### src/rtl/ddr4_rcd_ca_pipe.sv
// RDIMM register clock driver model for the DDR4 simulation wrappers. It registers the CA bus,
// masks column addresses, checks CA parity with an ALERT_n pulse, and sequences model_enable.
module ddr4_rcd_ca_pipe #(
    parameter int unsigned       RANKS       = 1,
    parameter int unsigned       ADDR_W      = 17,
    parameter int unsigned       BG_W        = 1,
    parameter int unsigned       BA_W        = 2,
    parameter int unsigned       CA_LATENCY  = 1,
    parameter logic [ADDR_W-1:0] COL_MASK    = 17'h1C7FF,
    parameter bit                PAR_EN      = 1'b1,
    parameter int unsigned       ALERT_PULSE = 4,
    parameter int unsigned       EN_DELAY    = 8
) (
    input  logic              c0_ddr4_ck_t,
    input  logic              c0_ddr4_reset_n,
    input  logic              c0_ddr4_act_n,
    input  logic [ADDR_W-1:0] c0_ddr4_adr,
    input  logic [BA_W-1:0]   c0_ddr4_ba,
    input  logic [BG_W-1:0]   c0_ddr4_bg,
    input  logic [RANKS-1:0]  c0_ddr4_cs_n,
    input  logic [RANKS-1:0]  c0_ddr4_cke,
    input  logic [RANKS-1:0]  c0_ddr4_odt,
    input  logic              c0_ddr4_par,
    output logic              q_act_n,
    output logic [ADDR_W-1:0] q_adr,
    output logic [BA_W-1:0]   q_ba,
    output logic [BG_W-1:0]   q_bg,
    output logic [RANKS-1:0]  q_cs_n,
    output logic [RANKS-1:0]  q_cke,
    output logic [RANKS-1:0]  q_odt,
    output logic              model_enable,
    output logic              alert_n,
    output logic [7:0]        par_err_cnt
);

    localparam int unsigned AW = (ALERT_PULSE < 1) ? 1 : $clog2(ALERT_PULSE + 1);
    localparam int unsigned EW = (EN_DELAY < 1) ? 1 : $clog2(EN_DELAY + 1);

    typedef struct packed {
        logic              act_n;
        logic [ADDR_W-1:0] adr;
        logic [BA_W-1:0]   ba;
        logic [BG_W-1:0]   bg;
        logic [RANKS-1:0]  cs_n;
        logic [RANKS-1:0]  cke;
        logic [RANKS-1:0]  odt;
        logic              perr;
    } ca_t;

    localparam ca_t C_IDLE = '{act_n: 1'b1, adr: '0, ba: '0, bg: '0,
                               cs_n: '1, cke: '0, odt: '0, perr: 1'b0};

    typedef enum logic {ST_WAIT, ST_ENABLED} en_state_t;

    logic [2:0]    w_cmd;
    logic          w_is_col;
    logic          w_sel;
    ca_t           w_stage_in;
    logic          w_perr_arrive;
    ca_t           w_out;
    ca_t           r_pipe [CA_LATENCY];
    logic [AW-1:0] r_alert_cnt;
    logic [7:0]    r_err_cnt;
    en_state_t     r_state;
    en_state_t     w_state_next;
    logic [EW-1:0] r_en_cnt;
    logic [EW-1:0] w_en_cnt_next;

    // RAS/CAS/WE live on A16:A14; the shift keeps narrow address buses legal.
    assign w_cmd    = 3'(c0_ddr4_adr >> 14);
    assign w_is_col = c0_ddr4_act_n & ((w_cmd == 3'b100) | (w_cmd == 3'b101));
    assign w_sel    = ~&c0_ddr4_cs_n;

    always_comb begin
        w_stage_in       = C_IDLE;
        w_stage_in.act_n = c0_ddr4_act_n;
        w_stage_in.adr   = w_is_col ? (c0_ddr4_adr & COL_MASK) : c0_ddr4_adr;
        w_stage_in.ba    = c0_ddr4_ba;
        w_stage_in.bg    = c0_ddr4_bg;
        w_stage_in.cs_n  = c0_ddr4_cs_n;
        w_stage_in.cke   = c0_ddr4_cke;
        w_stage_in.odt   = c0_ddr4_odt;
        w_stage_in.perr  = PAR_EN & w_sel &
                           ((^{c0_ddr4_act_n, c0_ddr4_adr, c0_ddr4_bg, c0_ddr4_ba}) != c0_ddr4_par);
    end

    always_ff @(posedge c0_ddr4_ck_t or negedge c0_ddr4_reset_n) begin
        if (!c0_ddr4_reset_n) begin
            for (int unsigned i = 0; i < CA_LATENCY; i++) r_pipe[i] <= C_IDLE;
        end else begin
            r_pipe[0] <= w_stage_in;
            for (int unsigned i = 1; i < CA_LATENCY; i++) r_pipe[i] <= r_pipe[i-1];
        end
    end

    // Alert and error count update on the edge the errored command lands in the output stage.
    generate
        if (CA_LATENCY == 1) begin : g_arrive_direct
            assign w_perr_arrive = w_stage_in.perr;
        end else begin : g_arrive_pipe
            assign w_perr_arrive = r_pipe[CA_LATENCY-2].perr;
        end
    endgenerate

    always_ff @(posedge c0_ddr4_ck_t or negedge c0_ddr4_reset_n) begin
        if (!c0_ddr4_reset_n) begin
            r_alert_cnt <= '0;
            r_err_cnt   <= '0;
        end else begin
            if (w_perr_arrive) begin
                r_alert_cnt <= AW'(ALERT_PULSE);
            end else if (r_alert_cnt != '0) begin
                r_alert_cnt <= r_alert_cnt - 1'b1;
            end
            if (w_perr_arrive && (r_err_cnt != 8'hFF)) begin
                r_err_cnt <= r_err_cnt + 8'd1;
            end
        end
    end

    always_ff @(posedge c0_ddr4_ck_t or negedge c0_ddr4_reset_n) begin
        if (!c0_ddr4_reset_n) begin
            r_state  <= ST_WAIT;
            r_en_cnt <= '0;
        end else begin
            r_state  <= w_state_next;
            r_en_cnt <= w_en_cnt_next;
        end
    end

    always_comb begin
        w_state_next  = r_state;
        w_en_cnt_next = r_en_cnt;
        model_enable  = 1'b0;
        case (r_state)
            ST_WAIT: begin
                w_en_cnt_next = r_en_cnt + 1'b1;
                if (r_en_cnt == EW'(EN_DELAY - 1)) w_state_next = ST_ENABLED;
            end
            ST_ENABLED: model_enable = 1'b1;
            default:    w_state_next = ST_WAIT;
        endcase
    end

    assign w_out       = r_pipe[CA_LATENCY-1];
    assign q_act_n     = w_out.act_n;
    assign q_adr       = w_out.adr;
    assign q_ba        = w_out.ba;
    assign q_bg        = w_out.bg;
    assign q_cs_n      = w_out.perr ? '1 : w_out.cs_n;
    assign q_cke       = w_out.cke;
    assign q_odt       = w_out.odt;
    assign alert_n     = (r_alert_cnt == '0);
    assign par_err_cnt = r_err_cnt;

endmodule

### config.mk
export PLATFORM = asap7
export DESIGN_NAME = ddr4_rcd_ca_pipe
export DESIGN_NICKNAME = d
export VERILOG_FILES = /design/src/rtl/ddr4_rcd_ca_pipe.sv
export SDC_FILE = /design/constraint.sdc
export NUM_CORES = 1
export LEC_CHECK = 0
export BUFFER_PORTS_ARGS = -buffer_cell BUFx4_ASAP7_75t_R
export CAP_MARGIN = 30
export CORE_MARGIN = 1
export CORE_UTILIZATION = 51
export CORNER = BC
export DETAILED_ROUTE_END_ITERATION = 16
export PLACE_DENSITY = 0.84
export SYNTH_ARGS = -nofsm -noshare
export SYNTH_HDL_FRONTEND = slang
export SYNTH_SLANG_ARGS = --single-unit
### constraint.sdc
# times in ps, capacitances in fF
create_clock -name c0_ddr4_ck_t -period 320 [get_ports c0_ddr4_ck_t]
set_clock_uncertainty 20 [all_clocks]
set_input_delay 64 -clock c0_ddr4_ck_t [delete_from_list [all_inputs] [get_ports c0_ddr4_ck_t]]
set_output_delay 64 -clock c0_ddr4_ck_t [all_outputs]
set_load 2 [all_outputs]
==> metrics.txt, run 1 <==
post-CTS sizing 0; # hold bufs at CTS 0; DRC violations left 0; synthesized flop and latch total 41; starting density of the core 0.532; arrival time worst endpoint 243 ps; Final min period 239 ps; Pre-antenna DRT Iters 3; H-tree level count 2; clock latency on the worst-skew pair 38 ps; CP max FO 9; critical path's most frequent cell XNOR2x1; post-route ant nets 0; Pleak 0.0174 uW; Fin. Hold Viols 0; CTS Buffer Depth 2; Data required, critical path 324 ps; Ys Warns 1; Iter 0 DRT Violations 29; Slew @ Worst Pin 76.6 ps; final count of negative-setup-slack endpoints 0; post-synthesis sequential area ratio 0.580; RSZ-0062 raised after global routing no; CTS tree built; Cell Rows 26; Period Utilization, post-route 0.747; Ports 61; Die Span X 9.25 um; gr usage total 0.0622; WL/cell 1.33 um; HP Class input port to register; Max Cap Viol 0; Critical Path Max Stage Delay 41 ps; Layout Cells excl Fill 303; worst-path cell chain BUFx4 > XNOR2x2 > XNOR2x1 > XNOR2x1 > XNOR2x1 > XNOR2x1 > OR5x1 > XNOR2x1; via/cell ratio 5.06; post-CTS setup repair buffer count 0; PD cells 15,100 nW/um2; Post-Syn Area 26.8 um2; area delta synth->final 32.2%; Antenna diodes 0; Synth cell types 20; Mean Syn Cell Area 0.164 um2; layout cell share with drive strength beyond 1 0.375; GP Congestion 0.511; Setup CP Type input port to register; clock transition at the registers of the reported paths 25 ps; Chip Height 9.25 um; largest net degree at the start of global routing 42; Routed WL 402 um; dpl hpwl 334 um; nature of the critical path endpoint register; cell taking the most area after synthesis DFFASRHQNx1; vias in the first global route 1,532; clk sink count 41; Max-slew headroom 0.761; placed insts 296; CTS Buf Count 5; total number of vias 1,534; final instance area 35.4 um2; first-pass GRT wire length 673 um; Post-DP Area 34.8 um2; Slew Limit Fails 0; top cell type's share of synthesized area 0.580; clock root cell BUFx2; status completed; maximum clock rate 4180 MHz; critical path startpoint category input port; setup TNS 0 ps; nets@finish 278; cells after synthesis 163; Synth area leaders DFFASRHQNx1 (58%), XNOR2x1 (9.1%), XNOR2x2 (7.2%); Die ar. 85.5 um2; Max stage delay cell, worst path OR5x1; number of port buffers 60; Peak VDD IR 0.00331 V; core area 50.4 um2; gr ovfl total 0; hold slack 7.28 ps
[through the flow]
stage	total power [uW]	setup slack [ps]	utilization
floorplan	375	67.6	-
finish	535	80.9	0.702
global placement	442	44.0	0.690
CTS	538	82.1	0.702
detailed placement	444	41.6	0.690
global route	554	79.3	0.702
[routing by layer]
metal | wire length [um] | global-route usage | part of all wire
M5 | 25 | 0.0325 | 0.062
M4 | 50 | 0.0345 | 0.12
M2 | 125 | 0.122 | 0.31
M7 | 0 | 0 | 0
M6 | 0 | 0 | 0
M3 | 200 | 0.120 | 0.50
[synth_stat cells]
master	instances
OR2x2	2
OA21x2	2
XOR2x2	3
XNOR2x1	14
OAI21x1	2
AND3x1	2
XNOR2x2	12
OR5x1	2
AO21x1	2
BUFx2	19
OA211x2	1
OR3x1	4
INVx1	39
NOR2x1	2
AND2x2	5
OR4x1	4
OR4x2	2
TIEHIx1	1
NAND2x1	4
DFFASRHQNx1	41
[path summary, 6_finish.rpt]
check	startpoint	end	slack, ps	depth (start not counted)
max	c0_ddr4_adr[4]	par_err_cnt[3]	81	8
min	c0_ddr4_odt	q_odt	7	1
max reg2reg	par_err_cnt[0]	par_err_cnt[3]	92	5
min reg2reg	r_state	r_state	22	1
max in group asynchronous	c0_ddr4_reset_n	r_pipe[3]	221	1
min in group asynchronous	c0_ddr4_reset_n	q_ba[1]	14	1
[logic make-up after synthesis]
family                 Yosys count  share of synthesized area
AO/OA/AOI/OAI                    7                     0.0272
other                            1                    0.00163
AND/OR/NAND/NOR                 27                     0.0947
XOR/XNOR                        29                      0.181
flip-flops                      41                      0.580
buffers and inverters           58                      0.115
[placed cells by master, fill, tap and decap left out]
cell type	synthesis	final
OR3x1	4	4
BUFx2	19	6
INVx1	39	39
NOR2x1	2	2
XOR2x2	3	3
OR4x1	4	4
OR2x2	2	2
BUFx4	0	60
XNOR2x2	12	12
AO21x1	2	2
TIEHIx1	1	41
DFFASRHQNx1	41	41
XNOR2x1	14	14
OAI21x1	2	2
NAND2x1	4	4
OA21x2	2	2
AND3x1	2	2
OR4x2	2	2
BUFx8	0	1
OA211x2	1	1
OR5x1	2	2
AND2x2	5	5
[flip-flops by register name, summed over array words and instances (netlist names)]
name         cells
q_cke            1
r_alert_cnt      3
q_bg             1
q_adr           17
q_ba             2
r_state          1
r_en_cnt         4
q_act_n          1
par_err_cnt      8
q_odt            1
r_pipe           2
[worst max-delay path: cells and delay by family]
kind / cells / cell delay [ps]
and+or+nand+nor: 1 / 41
xor gates and xnor gates: 6 / 121
buffers and inverters: 1 / 15
[cell type report]
type	count	area (um2)
Clock buffer	7	0.612
Fill cell	284	15.0
Inverter	39	1.71
Multi-Input combinational cell	63	8.12
Sequential cell	41	15.5
Tap cell	52	1.52
Tie cell	41	1.79
Timing Repair Buffer	60	6.12
[where the power goes]
| group | switching [uW] | leakage (uW) | internal [uW] | total (uW) |
|---|---|---|---|---|
| Combinational | 98.2 | 0.0123 | 121 | 219 |
| Clock | 57.0 | 0.000413 | 39.2 | 96.2 |
| Sequential | 25.3 | 0.00475 | 194 | 219 |
No activity file was read; power rests on OpenSTA's default activity.
==> run 2, diff against run 1 <==
==> constraint.sdc (replaced) <==
# times in ps, capacitances in fF
create_clock -name c0_ddr4_ck_t -period 240 [get_ports c0_ddr4_ck_t]
set_clock_uncertainty 20 [all_clocks]
set_input_delay 48 -clock c0_ddr4_ck_t [delete_from_list [all_inputs] [get_ports c0_ddr4_ck_t]]
set_output_delay 48 -clock c0_ddr4_ck_t [all_outputs]
set_load 2 [all_outputs]
==> run 2 against run 1 <==
- flip-flop and latch count stayed put
- via count is 8.1% higher
- largest power group is now combinational cells
- setup slack worse by 74 ps
- sequential share of layout area is 2.6 points lower
- largest cell class unchanged
- power is 40% higher
- critical path depth is 1 higher
- first-iteration DRC count is 17% lower
- non-clock buffer count is 29 higher
==> metrics.txt, run 2 (same netlist as run 1, synthesis figures left out) <==
maximum clock rate 4280 MHz; DRC violations left 0 (unchanged); nature of the critical path endpoint register (unchanged); Worst Min Path Start c0_ddr4_adr[6] (was c0_ddr4_odt); post-CTS sizing 0 (unchanged); Chip Height 9.25 um (unchanged); post-route ant nets 0 (unchanged); # hold bufs at CTS 20 (was 0); vias in the first global route 1,711 (was 1,532); Slew @ Worst Pin 97.6 ps (was 76.6 ps); clk sink count 41 (unchanged); gr ovfl total 0 (unchanged); worst-path cell chain BUFx2 > BUFx4 > XNOR2x2 > XNOR2x1 > XNOR2x1 > XNOR2x1 > XNOR2x1 > OR5x1 > XNOR2x1 (was BUFx4 > XNOR2x2 > XNOR2x1 > XNOR2x1 > XNOR2x1 > XNOR2x1 > OR5x1 > XNOR2x1); largest net degree at the start of global routing 42 (unchanged); Critical Path Max Stage Delay 41 ps (about the same); Post-DP Area 35.2 um2 (was 34.8 um2); CP endpoint par_err_cnt[3] (unchanged); gr usage total 0.0685 (was 0.0622); Peak VDD IR 0.00606 V (was 0.00331 V); area delta synth->final 40.5% (was 32.2%); Routed WL 441 um (was 402 um); core area 50.4 um2 (unchanged); number of port buffers 60 (unchanged); first-pass GRT wire length 749 um (was 673 um); Die ar. 85.5 um2 (unchanged); Antenna diodes 0 (unchanged); M3 WL 234 um (was 200 um); most common cell after layout, fill and taps aside BUFx4 (unchanged); PD cells 19,900 nW/um2 (was 15,100 nW/um2); Final min period 233 ps; status completed (unchanged); Cell Rows 26 (unchanged); clock latency on the worst-skew pair 39 ps (was 38 ps); Reg2Reg Setup Slack 20 ps (was 92 ps); final instance area 37.7 um2 (was 35.4 um2); GP Congestion 0.507 (was 0.511); start point of the critical path c0_ddr4_adr[4] (unchanged); nets@finish 307 (was 278); max reg flops 17 (unchanged); Post-Place Setup Slack -22.1 ps (was 41.6 ps); CTS Buf Count 5 (unchanged); final core occ 0.747 (was 0.702); critical path's most frequent cell XNOR2x1 (unchanged); layout cell share with drive strength beyond 1 0.441 (was 0.375); total number of vias 1,658 (was 1,534); RSZ-0062 raised after global routing no (unchanged); Data required, critical path 245 ps (was 324 ps); critical path depth in cells 9 (was 8); Die Span X 9.25 um (unchanged); HP Class input port to register (unchanged); Fin. Hold Viols 0 (unchanged); dpl hpwl 335 um (was 334 um); hold slack 1.99 ps (was 7.28 ps); clock transition at the registers of the reported paths 27 ps (was 25 ps); crit-path leading delay family XOR/XNOR gates (unchanged); Setup CP Type input port to register (unchanged); final count of negative-setup-slack endpoints 0 (unchanged); Ports 61 (unchanged); Pleak 0.0188 uW (was 0.0174 uW); via/cell ratio 4.98 (was 5.06); starting density of the core 0.532 (unchanged); Max Cap Viol 0 (unchanged); post-CTS setup repair buffer count 0 (unchanged); Pre-antenna DRT Iters 2 (was 3); H-tree level count 2 (unchanged); Period Utilization, post-route 0.973; clock root cell BUFx2 (unchanged); setup TNS 0 ps (unchanged); Reg2Reg Depth 5 (unchanged); CTS Buffer Depth 2 (unchanged); worst r2r src par_err_cnt[1] (was par_err_cnt[0]); Max stage delay cell, worst path OR5x1 (unchanged); Max-slew headroom 0.695 (was 0.761); WL M4 49 um (was 50 um); arrival time worst endpoint 239 ps (was 243 ps); PnR worst setup slack 6.59 ps (was 80.9 ps); critical path startpoint category input port (unchanged); Buffers & Inverters on Critical Path 2 (was 1); most frequent cells in the layout BUFx4 (60), DFFASRHQNx1 (41), TIEHIx1 (41), INVx1 (39), BUFx2 (31) (was BUFx4 (60), DFFASRHQNx1 (41), TIEHIx1 (41), INVx1 (39), XNOR2x1 (14)); WL/cell 1.32 um (was 1.33 um); Slew Limit Fails 0 (unchanged); r2r endpoint par_err_cnt[3] (unchanged); Iter 0 DRT Violations 24 (was 29); CP max FO 9 (unchanged); CTS tree built (unchanged); wire length on M2 131 um (was 125 um)
-- run 2: changes by cell type in the layout (fill, tap and decap cells not counted), sizes merged --
cell  previous run  this run
BUF             67        96
INV             39        40
-- run 2: cell type report --
| type | count | area, um2 |
|---|---|---|
| clock inverters | 1 | 0.0729 |
| tie cells | 41 | 1.79 |
| clock buffers | 7 | 0.612 |
| repair buffers | 89 | 8.30 |
| flip-flops and latches | 41 | 15.5 |
| multi-input cells | 63 | 8.12 |
| well taps | 52 | 1.52 |
| inverters | 39 | 1.71 |
| fillers | 243 | 12.8 |
-- run 2: worst min-delay path by stage --
stage | depth (start not counted) | slack (ps) | end
floorplan | 0 | 2 | q_act_n
global placement | 1 | 21 | r_state
detailed placement | 1 | 21 | r_state
CTS | 2 | 1 | q_odt
global route | 2 | 0.01 | q_adr[0]
finish | 2 | 2 | q_adr[6]
-- run 2: where the power goes --
part	internal (uW)	switching (uW)
registers	259	29.9
clock network	54.5	82.0
logic	182	141
-- run 2: layer usage --
metal | track usage | up-vias | share of wire
M1 | - | 631 | -
M2 | 0.125 | 894 | 0.30
M3 | 0.144 | 99 | 0.53
M5 | 0.0316 | 0 | 0.059
M6 | 0 | 0 | 0
M7 | 0 | - | 0
M4 | 0.0359 | 34 | 0.11
-- run 2: per-stage QoR --
step,power (uW),std cells
after global routing,773,333
after global placement,605,300
final,748,333
after CTS,751,328
after detailed placement,610,300
after floorplan,500,203
